===== src/rtl/regfile_scoreboard_pkg.sv =====
// Shared sizing defaults for the register file / scoreboard slice.
package regfile_scoreboard_pkg;

    localparam int RF_DSIZE = 16;
    localparam int RF_ASIZE = 4;
    localparam int RF_NREG  = 1 << RF_ASIZE;

    localparam int RF_WPORTS = 2;
    localparam int RF_RPORTS = 2;

endpackage


===== src/rtl/regfile_busy.sv =====
// Busy (scoreboard) vector: per-register outstanding-write flags with issue set,
// writeback clear and flush.
module regfile_busy
    import regfile_scoreboard_pkg::*;
#(
    parameter int ASIZE    = RF_ASIZE,
    parameter int NREG     = RF_NREG,
    parameter bit ZERO_REG = 1'b0
) (
    input  logic                             clk,
    input  logic                             rst,
    input  logic                             set_en,
    input  logic [ASIZE-1:0]                 set_addr,
    input  logic [RF_WPORTS-1:0]             clr_en,
    input  logic [RF_WPORTS-1:0][ASIZE-1:0]  clr_addr,
    input  logic                             flush,
    output logic [NREG-1:0]                  busy_vec
);

    logic [NREG-1:0] busy_nxt;

    // Order matters: flush, then writeback clears, then issue set, so a new
    // producer issued in the same cycle always ends up marked busy.
    always_comb begin
        busy_nxt = flush ? '0 : busy_vec;
        for (int k = 0; k < RF_WPORTS; k++) begin
            if (clr_en[k]) busy_nxt[clr_addr[k]] = 1'b0;
        end
        if (set_en) busy_nxt[set_addr] = 1'b1;
        if (ZERO_REG) busy_nxt[0] = 1'b0;
    end

    always_ff @(posedge clk or posedge rst) begin
        if (rst) busy_vec <= '0;
        else     busy_vec <= busy_nxt;
    end

endmodule


===== src/rtl/regfile_scoreboard.sv =====
// Two-write / two-read flop register file with writeback bypass and a busy
// scoreboard; port 1 (ALU writeback) has priority over port 0.
module regfile_scoreboard
    import regfile_scoreboard_pkg::*;
#(
    parameter int DSIZE    = RF_DSIZE,
    parameter int ASIZE    = RF_ASIZE,
    parameter bit ZERO_REG = 1'b0
) (
    input  logic                   clk,
    input  logic                   rst,
    input  logic                   wen0,
    input  logic [ASIZE-1:0]       waddr0,
    input  logic [DSIZE-1:0]       wdata0,
    input  logic                   wen1,
    input  logic [ASIZE-1:0]       waddr1,
    input  logic [DSIZE-1:0]       wdata1,
    input  logic [ASIZE-1:0]       raddr1,
    input  logic [ASIZE-1:0]       raddr2,
    output logic [DSIZE-1:0]       rdata1,
    output logic [DSIZE-1:0]       rdata2,
    output logic                   rbusy1,
    output logic                   rbusy2,
    input  logic                   iss_en,
    input  logic [ASIZE-1:0]       iss_addr,
    input  logic                   flush,
    output logic [(1<<ASIZE)-1:0]  busy_vec
);

    localparam int NREG = 1 << ASIZE;

    logic [RF_WPORTS-1:0]            wen;
    logic [RF_WPORTS-1:0][ASIZE-1:0] waddr;
    logic [RF_WPORTS-1:0][DSIZE-1:0] wdata;
    logic [RF_RPORTS-1:0][ASIZE-1:0] raddr;
    logic [RF_RPORTS-1:0][DSIZE-1:0] rdata_v;
    logic [RF_RPORTS-1:0]            rbusy_v;
    logic [DSIZE-1:0]                regs [NREG];

    assign wen   = {wen1, wen0};
    assign waddr = {waddr1, waddr0};
    assign wdata = {wdata1, wdata0};
    assign raddr = {raddr2, raddr1};

    assign rdata1 = rdata_v[0];
    assign rdata2 = rdata_v[1];
    assign rbusy1 = rbusy_v[0];
    assign rbusy2 = rbusy_v[1];

    for (genvar g = 0; g < NREG; g++) begin : g_reg
        if (ZERO_REG && g == 0) begin : g_zero
            assign regs[g] = '0;
        end else begin : g_flop
            always_ff @(posedge clk or posedge rst) begin
                if (rst)
                    regs[g] <= '0;
                else if (wen[1] && waddr[1] == ASIZE'(g))
                    regs[g] <= wdata[1];
                else if (wen[0] && waddr[0] == ASIZE'(g))
                    regs[g] <= wdata[0];
            end
        end
    end

    for (genvar p = 0; p < RF_RPORTS; p++) begin : g_rd
        logic [DSIZE-1:0] rd;
        logic             hit0, hit1, zero_rd;

        assign hit0    = wen[0] && (waddr[0] == raddr[p]);
        assign hit1    = wen[1] && (waddr[1] == raddr[p]);
        assign zero_rd = ZERO_REG && (raddr[p] == '0);

        always_comb begin
            rd = regs[raddr[p]];
            if (hit0) rd = wdata[0];
            if (hit1) rd = wdata[1];
            if (zero_rd) rd = '0;
        end

        // A writeback landing this cycle is forwarded, so the operand is ready.
        assign rdata_v[p] = rd;
        assign rbusy_v[p] = busy_vec[raddr[p]] && !hit0 && !hit1 && !zero_rd;
    end

    regfile_busy #(
        .ASIZE    (ASIZE),
        .NREG     (NREG),
        .ZERO_REG (ZERO_REG)
    ) u_busy (
        .clk      (clk),
        .rst      (rst),
        .set_en   (iss_en),
        .set_addr (iss_addr),
        .clr_en   (wen),
        .clr_addr (waddr),
        .flush    (flush),
        .busy_vec (busy_vec)
    );

endmodule


===== config.mk =====
export PLATFORM = asap7
export DESIGN_NAME = regfile_scoreboard
export DESIGN_NICKNAME = d
export VERILOG_FILES = /design/src/rtl/regfile_scoreboard_pkg.sv /design/src/rtl/regfile_busy.sv /design/src/rtl/regfile_scoreboard.sv
export SDC_FILE = /design/constraint.sdc
export NUM_CORES = 1
export LEC_CHECK = 0
export ABC_AREA = 1
export BUFFER_PORTS_ARGS = -buffer_cell BUFx4_ASAP7_75t_R
export CORE_MARGIN = 1
export CORE_UTILIZATION = 35
export CORNER = TC
export DETAILED_ROUTE_END_ITERATION = 8
export SYNTH_ARGS = -nofsm -noshare
export SYNTH_HDL_FRONTEND = slang
export SYNTH_SLANG_ARGS = --single-unit

===== constraint.sdc =====
# times in ps, capacitances in fF
create_clock -name clk -period 1149 [get_ports clk]
set_input_delay 229.8 -clock clk [delete_from_list [all_inputs] [get_ports clk]]
set_output_delay 229.8 -clock clk [all_outputs]
set_load 1 [all_outputs]

==> impl_metrics.prom, run 1 <==
# TYPE chip_impl_metric gauge
chip_impl_metric{name="cts_setup_buffers",unit=""} 0
chip_impl_metric{name="placement_rows",unit=""} 117
chip_impl_metric{name="postRouteAntennaNets",unit=""} 0
chip_impl_metric{name="fin_skew",unit="ps"} 0
chip_impl_metric{name="postSynth.asyncResetShare",unit="%"} 100
chip_impl_metric{name="fillerInstances",unit=""} 5117
chip_impl_metric{name="post_synth.cell_area_avg",unit="sq um"} 0.126
chip_impl_metric{name="synth_largest_type_area_fraction",unit="%"} 29.0
chip_impl_metric{name="cts_num_sinks",unit=""} 272
chip_impl_metric{name="final-hold-violation-count",unit=""} 0
chip_impl_metric{name="total_power_divided_by_cell_area",unit="mW/mm^2"} 2690
chip_impl_metric{name="maximum_number_of_pins_on_one_net_before_global_route_repair",unit=""} 122
chip_impl_metric{name="ios",unit=""} 108
chip_impl_metric{name="achievable-frequency",unit="MHz"} 1080
chip_impl_metric{name="vias",unit=""} 28600
chip_impl_metric{name="dp_hpwl",unit="mm"} 7.69
chip_impl_metric{name="detailroute.wirelength.m3",unit="mm"} 5.62
chip_impl_metric{name="cells_after_synthesis",unit=""} 2826
chip_impl_info{name="rsz0062_at_grt",value="no"} 1
chip_impl_metric{name="die_w",unit="um"} 33.9
chip_impl_metric{name="setup_tns",unit="ps"} 0
chip_impl_metric{name="min_period",unit="ps"} 925
chip_impl_metric{name="detail_route.first_pass.iterations",unit=""} 4
chip_impl_info{name="min-delay-start",value="regs[220]$_DFFE_PP0P_"} 1
chip_impl_metric{name="data_required_time_of_the_worst_path",unit="ps"} 919
chip_impl_metric{name="die_y",unit="um"} 33.9
chip_impl_metric{name="start_util",unit="%"} 35.4
chip_impl_metric{name="worstSkewPairLatency",unit="ps"} 91
chip_impl_info{name="layout.cells.most_common_list",value="470 x OAI21x1_ASAP7_75t_R, 287 x NOR2x1_ASAP7_75t_R, 272 x DFFASRHQNx1_ASAP7_75t_R, 272 x TIEHIx1_ASAP7_75t_R"} 1
chip_impl_metric{name="library_cells_used_by_synthesis",unit=""} 36
chip_impl_metric{name="crit_path_max_fanout",unit=""} 58
chip_impl_metric{name="worstPathArrival",unit="ps"} 696
chip_impl_metric{name="first_global_vias",unit=""} 23600
chip_impl_metric{name="cts-resized-gates",unit=""} 0
chip_impl_metric{name="nNetsFinal",unit=""} 3064
chip_impl_metric{name="core",unit="sq mm"} 0.00100
chip_impl_metric{name="synth.yosys.warnings",unit=""} 1
chip_impl_metric{name="slew_headroom",unit="%"} 5.49
chip_impl_metric{name="drt-m2-wl",unit="mm"} 4.51
chip_impl_info{name="ys_dominant_reg_cell",value="DFFASRHQNx1_ASAP7_75t_R"} 1
chip_impl_metric{name="n_antenna_cell",unit=""} 0
chip_impl_metric{name="tightest_slew",unit="ps"} 302
chip_impl_metric{name="drcViolationCount",unit=""} 0
chip_impl_metric{name="gr-usage-all-layers",unit="%"} 12.5
chip_impl_metric{name="peak_vdd_ir",unit="V"} 0.00118
chip_impl_info{name="endpoint_type_of_the_worst_setup_path",value="output port"} 1
chip_impl_metric{name="drive_above_1_share",unit="%"} 20.2
chip_impl_info{name="synth_top_cell_by_area",value="DFFASRHQNx1_ASAP7_75t_R"} 1
chip_impl_info{name="timing.setup.critical_path_class",value="in2out"} 1
chip_impl_metric{name="dieArea",unit="sq mm"} 0.00115
chip_impl_metric{name="post_drt_wl_per_cell",unit="um"} 3.70
chip_impl_metric{name="postPlaceCellArea",unit="sq um"} 369
chip_impl_info{name="cts_tree",value="built"} 1
chip_impl_metric{name="place_congestion",unit=""} 0.598
chip_impl_metric{name="htree_levels",unit=""} 1
chip_impl_metric{name="final_core_util",unit="%"} 37.5
chip_impl_info{name="critical_path.startpoint_type",value="input pin"} 1
chip_impl_metric{name="final_min_period_over_clock_period",unit="%"} 80.5
chip_impl_metric{name="drt_first_iter_violations",unit=""} 469
chip_impl_info{name="clockRootBuffer",value="BUFx8_ASAP7_75t_R"} 1
chip_impl_metric{name="holdBufCountCts",unit=""} 0
chip_impl_metric{name="grt_first_pass_wirelength",unit="mm"} 16.9
chip_impl_metric{name="grt-ovfl-total",unit=""} 0
chip_impl_metric{name="io_buffer_count",unit=""} 107
chip_impl_metric{name="cts_inserted_buffers",unit=""} 18
chip_impl_metric{name="setup_viol",unit=""} 0
chip_impl_metric{name="clk_pin_slew",unit="ps"} 17
chip_impl_info{name="synthTopCellsByArea",value="DFFASRHQNx1_ASAP7_75t_R 29%, OAI21x1_ASAP7_75t_R 15%, NOR2x1_ASAP7_75t_R 7.1%"} 1
chip_impl_info{name="worst_flop_to_flop_path_startpoint",value="u_busy.busy_vec[1]$_DFF_PP0_"} 1
chip_impl_metric{name="synth.yosys.seq_area_share",unit="%"} 29.0
chip_impl_metric{name="synth.ff_latch_count",unit=""} 272
chip_impl_metric{name="final-max-slew-violation-count",unit=""} 0
chip_impl_metric{name="drv.max_cap_violation_count",unit=""} 0
chip_impl_info{name="cp-startpoint",value="raddr1[0]"} 1
chip_impl_metric{name="total_leakage_power",unit="nW"} 266
chip_impl_metric{name="wl_m4",unit="mm"} 1.84
chip_impl_metric{name="post-route-cell-area",unit="sq um"} 377
chip_impl_metric{name="area_growth",unit="%"} 5.93
chip_impl_metric{name="routed_wirelength",unit="mm"} 12.3
chip_impl_metric{name="clock_path_buffers",unit=""} 3
chip_impl_metric{name="vias_per_cell",unit=""} 8.64
chip_impl_info{name="holdCritPathClass",value="reg2reg"} 1
chip_impl_info{name="most_common_library_cell_in_the_layout_ignoring_fill_and_taps",value="OAI21x1_ASAP7_75t_R"} 1
chip_impl_metric{name="syn_area",unit="sq um"} 356
chip_impl_info{name="run_status",value="completed"} 1
-- logic make-up after synthesis --
| logic type | count (synthesis) | synth area share [%] |
|---|---|---|
| flip-flops | 272 | 29.0 |
| buffers and inverters | 488 | 9.13 |
| AND/OR/NAND/NOR | 909 | 23.0 |
| AO/OA/AOI/OAI | 1140 | 38.1 |
| XOR/XNOR | 16 | 0.734 |
| other | 1 | 0.0123 |
-- synth_stat cells, types with 2 or more instances --
cell type                  n
AND2x2_ASAP7_75t_R       259
NOR2x2_ASAP7_75t_R        15
INVx3_ASAP7_75t_R          2
NAND2x1_ASAP7_75t_R      259
OR3x1_ASAP7_75t_R         43
AO21x1_ASAP7_75t_R       146
AOI22x1_ASAP7_75t_R        3
BUFx4f_ASAP7_75t_R         5
BUFx3_ASAP7_75t_R         51
BUFx2_ASAP7_75t_R        179
OAI21x1_ASAP7_75t_R      470
NAND2x2_ASAP7_75t_R       10
AO22x1_ASAP7_75t_R         3
AOI211x1_ASAP7_75t_R      64
AOI21x1_ASAP7_75t_R      211
DFFASRHQNx1_ASAP7_75t_R  272
INVx1_ASAP7_75t_R        209
BUFx12f_ASAP7_75t_R        2
XOR2x2_ASAP7_75t_R         4
NOR3x1_ASAP7_75t_R         4
AND3x1_ASAP7_75t_R        21
OR3x2_ASAP7_75t_R          3
OR2x2_ASAP7_75t_R          6
OAI22x1_ASAP7_75t_R      148
NOR3x2_ASAP7_75t_R         2
BUFx6f_ASAP7_75t_R        20
BUFx4_ASAP7_75t_R          5
XNOR2x1_ASAP7_75t_R        3
INVx2_ASAP7_75t_R         10
NOR2x1_ASAP7_75t_R       287
OA21x2_ASAP7_75t_R        94
XNOR2x2_ASAP7_75t_R        9
BUFx5_ASAP7_75t_R          4
-- report_power, final --
part | internal (mW) | leakage (nW) | switching (mW)
clock network | 0.130 | 11.4 | 0.114
logic | 0.151 | 207 | 0.227
registers | 0.332 | 47.3 | 0.0593
-- flip-flops by register name, summed over array words and instances (netlist names) --
name,flops
regs,256
u_busy.busy_vec,16
-- stage by stage --
step	power, mW	instances	worst slack [ps]	hold WS (ps)
global placement	0.768	3279	272	55.4
CTS	1.01	3311	269	55.9
detailed placement	0.770	3279	267	56.2
finish	1.01	3311	224	55.4
floorplan	0.706	3097	168	53.9
global route	1.04	3311	218	56.5
-- final cells by class --
cell class              count  area, sq um  share of cell area, %
clock buffers              26         7.00                   1.86
clock inverters             6        0.467                  0.124
inverters                 222         10.1                   2.69
multi-input cells        2065          220                   58.4
flip-flops and latches    272          103                   27.4
well taps                 293         8.54                   2.27
tie cells                 272         11.9                   3.16
repair buffers            155         15.6                   4.13
-- worst max-delay path, stage by stage --
cell and delay (ps):
BUFx5_ASAP7_75t_R 32, INVx4_ASAP7_75t_R 120, BUFx3_ASAP7_75t_R 76, OAI21x1_ASAP7_75t_R 21, OAI21x1_ASAP7_75t_R 19, NOR2x1_ASAP7_75t_R 21
OAI21x1_ASAP7_75t_R 17, OAI21x1_ASAP7_75t_R 17, NAND2x1_ASAP7_75t_R 18, BUFx4_ASAP7_75t_R 28
-- metal layers --
metal	GRT usage, %	vias up	part of all wire, %
M7	0	-	0
M6	0	0	0
M5	1.85	0	2.3
M4	4.91	184	15
M3	23.7	2382	46
M2	30.7	16500	37
M1	-	9515	-
-- worst paths after layout --
path                       slack (ps)                      endpoint  cells after the start
hold / removal                     55         regs[220]$_DFFE_PP0P_                      1
setup / recovery                  224                     rdata1[5]                     10
hold reg to reg                    55         regs[220]$_DFFE_PP0P_                      1
setup reg to reg                 1001  u_busy.busy_vec[1]$_DFF_PP0_                      3
max in group asynchronous         800         regs[251]$_DFFE_PP0P_                      3
min in group asynchronous         166         regs[159]$_DFFE_PP0P_                      2
No activity file was read; power rests on OpenSTA's default activity.
==> run 2, diff against run 1 <==
==> constraint.sdc (replaced) <==
# times in ps, capacitances in fF
create_clock -name clk -period 810 [get_ports clk]
set_input_delay 162 -clock clk [delete_from_list [all_inputs] [get_ports clk]]
set_output_delay 162 -clock clk [all_outputs]
set_load 1 [all_outputs]
==> run 2 against run 1 <==
Effect of this change: the flow now finishes with violations (max-slew violations); combinational power up 43%; total power grew 42%; via count grew 1.0%; first-iteration DRC count shrank 7.5%; sequential power grew 41%; worst setup slack got worse by 130 ps; largest cell class unchanged.
==> impl_metrics.prom, run 2 (synthesis results as in run 1) <==
# TYPE chip_impl_metric gauge
chip_impl_info{name="run_status",value="complete, but fails checks"} 1
chip_impl_info{name="failed_checks",value="max-slew violations"} 1
chip_impl_metric{name="vias",unit=""} 28900
chip_impl_metric{name="achievable-frequency",unit="MHz"} 1410
chip_impl_metric{name="cts_inserted_buffers",unit=""} 19
chip_impl_metric{name="clock_path_buffers",unit=""} 3
chip_impl_metric{name="crit_path_max_fanout",unit=""} 33
chip_impl_metric{name="largest_register_ff_count",unit=""} 256
chip_impl_metric{name="postRouteAntennaNets",unit=""} 0
chip_impl_info{name="timing.setup.critical_path_class",value="in2out"} 1
chip_impl_metric{name="die_y",unit="um"} 33.9
chip_impl_metric{name="clk_pin_slew",unit="ps"} 16
chip_impl_metric{name="post_drt_wl_per_cell",unit="um"} 3.76
chip_impl_metric{name="drt_first_iter_violations",unit=""} 434
chip_impl_metric{name="tightest_slew",unit="ps"} 327
chip_impl_info{name="layout.cells.most_common_list",value="470 x OAI21x1_ASAP7_75t_R, 287 x NOR2x1_ASAP7_75t_R, 272 x DFFASRHQNx1_ASAP7_75t_R, 272 x TIEHIx1_ASAP7_75t_R"} 1
chip_impl_metric{name="detail_route.first_pass.iterations",unit=""} 4
chip_impl_metric{name="area_of_the_multi_input_gates",unit="sq um"} 220
chip_impl_metric{name="worstPathArrival",unit="ps"} 550
chip_impl_metric{name="nNetsFinal",unit=""} 3070
chip_impl_metric{name="start_util",unit="%"} 35.4
chip_impl_metric{name="cts_num_sinks",unit=""} 272
chip_impl_info{name="reg_top3",value="regs x256, u_busy.busy_vec x16"} 1
chip_impl_metric{name="setup_tns",unit="ps"} 0
chip_impl_metric{name="dieArea",unit="sq mm"} 0.00115
chip_impl_info{name="cts_tree",value="built"} 1
chip_impl_metric{name="data_required_time_of_the_worst_path",unit="ps"} 648
chip_impl_metric{name="cts_setup_buffers",unit=""} 0
chip_impl_info{name="critical_path.startpoint_type",value="input pin"} 1
chip_impl_metric{name="min_period",unit="ps"} 711
chip_impl_metric{name="die_w",unit="um"} 33.9
chip_impl_metric{name="final-hold-violation-count",unit=""} 0
chip_impl_metric{name="htree_levels",unit=""} 1
chip_impl_metric{name="grt_first_pass_wirelength",unit="mm"} 17.1
chip_impl_metric{name="drv.max_cap_violation_count",unit=""} 0
chip_impl_metric{name="holdBufCountCts",unit=""} 0
chip_impl_metric{name="final_core_util",unit="%"} 37.6
chip_impl_metric{name="ios",unit=""} 108
chip_impl_metric{name="place.detailed.instances",unit=""} 3283
chip_impl_info{name="endpoint_type_of_the_worst_setup_path",value="output port"} 1
chip_impl_metric{name="io_buffer_count",unit=""} 107
chip_impl_metric{name="total_power_divided_by_cell_area",unit="mW/mm^2"} 3800
chip_impl_metric{name="first_global_vias",unit=""} 23700
chip_impl_metric{name="drcViolationCount",unit=""} 0
chip_impl_metric{name="grt-ovfl-total",unit=""} 0
chip_impl_metric{name="fin_skew",unit="ps"} 0
chip_impl_metric{name="routed_wirelength",unit="mm"} 12.5
chip_impl_metric{name="n_antenna_cell",unit=""} 0
chip_impl_metric{name="cts-resized-gates",unit=""} 0
chip_impl_metric{name="placement_rows",unit=""} 117
chip_impl_metric{name="final-max-slew-violation-count",unit=""} 8
chip_impl_metric{name="worstSkewPairLatency",unit="ps"} 92
chip_impl_info{name="rsz0062_at_grt",value="no"} 1
chip_impl_info{name="holdCritPathClass",value="reg2reg"} 1
chip_impl_metric{name="maximum_number_of_pins_on_one_net_before_global_route_repair",unit=""} 105
chip_impl_metric{name="sequential_cell_area_in_the_final_layout",unit="sq um"} 103
chip_impl_metric{name="non_filler_instance_count_after_layout",unit=""} 3316
chip_impl_metric{name="dp_hpwl",unit="mm"} 7.75
chip_impl_metric{name="vias_per_cell",unit=""} 8.72
chip_impl_metric{name="drive_above_1_share",unit="%"} 20.3
chip_impl_metric{name="total_leakage_power",unit="nW"} 268
chip_impl_metric{name="place_congestion",unit=""} 0.587
chip_impl_metric{name="core",unit="sq mm"} 0.00100
chip_impl_info{name="registers.top_by_ff_count",value="regs"} 1
chip_impl_metric{name="slew_headroom",unit="%"} -2.07
chip_impl_metric{name="timing.reg2reg.setup_slack",unit="ps"} 659
chip_impl_info{name="most_common_library_cell_in_the_layout_ignoring_fill_and_taps",value="OAI21x1_ASAP7_75t_R"} 1
chip_impl_metric{name="setup_viol",unit=""} 0
chip_impl_metric{name="gr-usage-all-layers",unit="%"} 12.7
chip_impl_metric{name="total_power",unit="mW"} 1.44
chip_impl_metric{name="final_min_period_over_clock_period",unit="%"} 87.8
chip_impl_metric{name="area_growth",unit="%"} 6.33
chip_impl_metric{name="peak_vdd_ir",unit="V"} 0.00150
chip_impl_metric{name="fillerInstances",unit=""} 5283
chip_impl_info{name="clockRootBuffer",value="BUFx8_ASAP7_75t_R"} 1
[run 2: layout make-up]
cell class	instances	share of cell area, %
tie	272	3.15
clock buffer	26	1.78
clock inverter	6	0.158
sequential	272	27.3
inverter	222	2.70
multi-input combinational	2065	58.2
timing repair buffer	160	4.51
tap	293	2.26
[run 2: worst max-delay path: stages]
cell and delay, ps:
BUFx4_ASAP7_75t_R 49, INVx2_ASAP7_75t_R 103, BUFx3_ASAP7_75t_R 64, AO21x1_ASAP7_75t_R 29, OAI21x1_ASAP7_75t_R 15, NOR2x1_ASAP7_75t_R 18, NOR2x1_ASAP7_75t_R 16, OAI21x1_ASAP7_75t_R 12
NAND2x1_ASAP7_75t_R 17, BUFx4_ASAP7_75t_R 27
[run 2: worst paths after layout]
path | startpoint | endpoint | depth (start not counted)
setup / recovery | raddr1[1] | rdata1[15] | 10
hold / removal | regs[221]$_DFFE_PP0P_ | regs[221]$_DFFE_PP0P_ | 1
hold reg to reg | regs[221]$_DFFE_PP0P_ | regs[221]$_DFFE_PP0P_ | 1
min in group asynchronous | rst | regs[150]$_DFFE_PP0P_ | 2
max in group asynchronous | rst | regs[185]$_DFFE_PP0P_ | 3
setup reg to reg | u_busy.busy_vec[13]$_DFF_PP0_ | u_busy.busy_vec[13]$_DFF_PP0_ | 3
[run 2: routing by layer]
layer / vias to the layer above / routed length, um / track usage, %
M3: 2476 / 5680 / 24.1
M7: - / 0 / 0
M2: 16700 / 4550 / 31.2
M4: 209 / 1880 / 4.65
M6: 2 / 2 / 0
M1: 9525 / - / -
M5: 4 / 368 / 2.35
[run 2: per-stage QoR]
stage	instance area [sq um]	setup WS (ps)	hold slack, ps
global route	378	93.5	56.5
finish	378	98.5	55.4
CTS	378	111	55.5
detailed placement	370	111	55.7
global placement	370	112	55.7
floorplan	367	280	53.9
[run 2: report_power, final]
part / switching [mW] / leakage [nW] / internal, mW
Sequential: 0.0818 / 47.3 / 0.472
Clock: 0.163 / 11.1 / 0.177
Combinational: 0.324 / 210 / 0.218
==> run 3, diff against run 2 <==
==> constraint.sdc (replaced) <==
# times in ps, capacitances in fF
create_clock -name clk -period 786 [get_ports clk]
set_input_delay 157.2 -clock clk [delete_from_list [all_inputs] [get_ports clk]]
set_output_delay 157.2 -clock clk [all_outputs]
set_load 1 [all_outputs]
==> run 3 against run 2 <==
Effect of this change: global-route usage decreased by 0.16 points; the flow now finishes without violations; largest power group unchanged; cell count about the same; register-to-register slack got worse by 23 ps; utilization decreased by 0.10 points; critical path depth decreased by 1; via count decreased by 1.5%.
==> impl_metrics.prom, run 3 (synthesis results as in run 1) <==
# TYPE chip_impl_metric gauge
chip_impl_metric{name="area_of_the_multi_input_gates",unit="sq um"} 220
chip_impl_metric{name="peak_vdd_ir",unit="V"} 0.00273
chip_impl_metric{name="cts_num_sinks",unit=""} 272
chip_impl_info{name="registers.top_by_ff_count",value="regs"} 1
chip_impl_metric{name="core",unit="sq mm"} 0.00100
chip_impl_metric{name="gr-usage-all-layers",unit="%"} 12.5
chip_impl_metric{name="n_antenna_cell",unit=""} 0
chip_impl_metric{name="drive_above_1_share",unit="%"} 20.3
chip_impl_metric{name="routed_wirelength",unit="mm"} 12.2
chip_impl_info{name="min-delay-start",value="regs[218]$_DFFE_PP0P_"} 1
chip_impl_metric{name="final-max-slew-violation-count",unit=""} 0
chip_impl_metric{name="first_global_vias",unit=""} 23600
chip_impl_metric{name="drt_first_iter_violations",unit=""} 497
chip_impl_metric{name="grt_first_pass_wirelength",unit="mm"} 16.9
chip_impl_metric{name="fillerInstances",unit=""} 5112
chip_impl_metric{name="setup_tns",unit="ps"} 0
chip_impl_metric{name="sequential_cell_area_in_the_final_layout",unit="sq um"} 103
chip_impl_metric{name="setup_viol",unit=""} 0
chip_impl_info{name="run_status",value="completed"} 1
chip_impl_metric{name="vias_per_cell",unit=""} 8.59
chip_impl_metric{name="area_growth",unit="%"} 6.04
chip_impl_info{name="holdCritPathClass",value="reg2reg"} 1
chip_impl_metric{name="achievable-frequency",unit="MHz"} 1430
chip_impl_info{name="cp-startpoint",value="raddr2[1]"} 1
chip_impl_metric{name="setup_slack",unit="ps"} 87.1
chip_impl_metric{name="start_util",unit="%"} 35.4
chip_impl_metric{name="slew_headroom",unit="%"} 13.2
chip_impl_info{name="rsz0062_at_grt",value="no"} 1
chip_impl_metric{name="drcViolationCount",unit=""} 0
chip_impl_metric{name="maximum_number_of_pins_on_one_net_before_global_route_repair",unit=""} 101
chip_impl_metric{name="worst_slack_at_placement",unit="ps"} 114
chip_impl_metric{name="holdBufCountCts",unit=""} 0
chip_impl_info{name="critical_path.startpoint_type",value="input pin"} 1
chip_impl_metric{name="io_buffer_count",unit=""} 107
chip_impl_metric{name="die_y",unit="um"} 33.9
chip_impl_metric{name="die_w",unit="um"} 33.9
chip_impl_info{name="endpoint_type_of_the_worst_setup_path",value="output port"} 1
chip_impl_metric{name="cts_inserted_buffers",unit=""} 18
chip_impl_metric{name="largest_register_ff_count",unit=""} 256
chip_impl_metric{name="worstPathArrival",unit="ps"} 542
chip_impl_metric{name="htree_levels",unit=""} 1
chip_impl_metric{name="nNetsFinal",unit=""} 3072
chip_impl_metric{name="clock_path_buffers",unit=""} 3
chip_impl_info{name="most_common_library_cell_in_the_layout_ignoring_fill_and_taps",value="OAI21x1_ASAP7_75t_R"} 1
chip_impl_info{name="cts_tree",value="built"} 1
chip_impl_metric{name="final_min_period_over_clock_period",unit="%"} 88.9
chip_impl_metric{name="tightest_slew",unit="ps"} 278
chip_impl_metric{name="detail_route.first_pass.iterations",unit=""} 4
chip_impl_metric{name="cts_setup_buffers",unit=""} 0
chip_impl_metric{name="vias",unit=""} 28500
chip_impl_metric{name="post_drt_wl_per_cell",unit="um"} 3.69
chip_impl_metric{name="dieArea",unit="sq mm"} 0.00115
chip_impl_metric{name="data_required_time_of_the_worst_path",unit="ps"} 629
chip_impl_metric{name="total_leakage_power",unit="nW"} 267
chip_impl_metric{name="final-hold-violation-count",unit=""} 0
chip_impl_metric{name="fin_skew",unit="ps"} 0
chip_impl_info{name="clockRootBuffer",value="BUFx8_ASAP7_75t_R"} 1
chip_impl_metric{name="postRouteAntennaNets",unit=""} 0
chip_impl_metric{name="drv.max_cap_violation_count",unit=""} 0
chip_impl_info{name="worst_flop_to_flop_path_startpoint",value="regs[252]$_DFFE_PP0P_"} 1
chip_impl_metric{name="grt-ovfl-total",unit=""} 0
chip_impl_metric{name="placement_rows",unit=""} 117
chip_impl_metric{name="worstSkewPairLatency",unit="ps"} 92
chip_impl_info{name="timing.setup.critical_path_class",value="in2out"} 1
chip_impl_metric{name="ios",unit=""} 108
chip_impl_metric{name="total_power_divided_by_cell_area",unit="mW/mm^2"} 3840
chip_impl_info{name="reg_top3",value="regs x256, u_busy.busy_vec x16"} 1
chip_impl_metric{name="place_congestion",unit=""} 0.591
chip_impl_metric{name="crit_path_max_fanout",unit=""} 38
chip_impl_info{name="layout.cells.most_common_list",value="470 x OAI21x1_ASAP7_75t_R, 287 x NOR2x1_ASAP7_75t_R, 272 x DFFASRHQNx1_ASAP7_75t_R, 272 x TIEHIx1_ASAP7_75t_R"} 1
chip_impl_metric{name="cts-resized-gates",unit=""} 0
chip_impl_metric{name="clk_pin_slew",unit="ps"} 16
chip_impl_metric{name="dp_hpwl",unit="mm"} 7.69
chip_impl_metric{name="min_period",unit="ps"} 699
==> run 3: changes by cell type in the layout (fill, tap and decap cells not counted), sizes merged <==
cell  before  now
INV      228  227
BUF      186  185
==> run 3: path summary, 6_finish.rpt <==
path | cells past startpoint | slack [ps] | to
max | 9 | 87 | rdata2[1]
min | 1 | 55 | regs[218]$_DFFE_PP0P_
max reg2reg | 2 | 637 | regs[252]$_DFFE_PP0P_
min reg2reg | 1 | 55 | regs[218]$_DFFE_PP0P_
max in group asynchronous | 3 | 509 | regs[207]$_DFFE_PP0P_
min in group asynchronous | 2 | 81 | regs[180]$_DFFE_PP0P_
==> run 3: layout make-up <==
type                    instances  area share (%)
multi-input cells            2065            58.3
flip-flops and latches        272            27.4
repair buffers                163            4.48
tie cells                     272            3.16
inverters                     222            2.71
well taps                     293            2.27
clock buffers                  22            1.59
clock inverters                 5           0.112
==> run 3: power by group <==
part           switching [mW]  internal [mW]  total, mW  leakage (nW)
Combinational           0.331          0.221      0.552           210
Sequential             0.0863          0.486      0.573          47.3
Clock                   0.161          0.163      0.324          9.83
Total                   0.578          0.871       1.45           267
==> run 3: stage by stage <==
stage	power (mW)	area [sq um]	util (%)	cells	hold WS [ps]
after floorplan	1.03	367	-	3097	53.9
final	1.45	377	37.5	3314	55.3
after detailed placement	1.13	371	36.9	3287	56.1
after CTS	1.44	377	37.5	3314	55.7
after global routing	1.49	377	37.5	3314	56.8
after global placement	1.12	371	36.9	3287	55.8
==> run 3: routing by layer <==
metal	global-route usage, %	routed length [um]	vias up
M1	-	-	9522
M2	31.1	4560	16300
M3	23.5	5510	2433
M4	5.12	1900	172
M5	1.76	264	0
M6	0	0	0
M7	0	0	-
==> run 3: critical path, cell delays in order <==
cell,delay (ps)
BUFx4_ASAP7_75t_R,39
INVx2_ASAP7_75t_R,141
OAI21x1_ASAP7_75t_R,36
NOR2x1_ASAP7_75t_R,19
OAI21x1_ASAP7_75t_R,12
OAI21x1_ASAP7_75t_R,19
OAI21x1_ASAP7_75t_R,14
NAND2x1_ASAP7_75t_R,25
BUFx4_ASAP7_75t_R,34
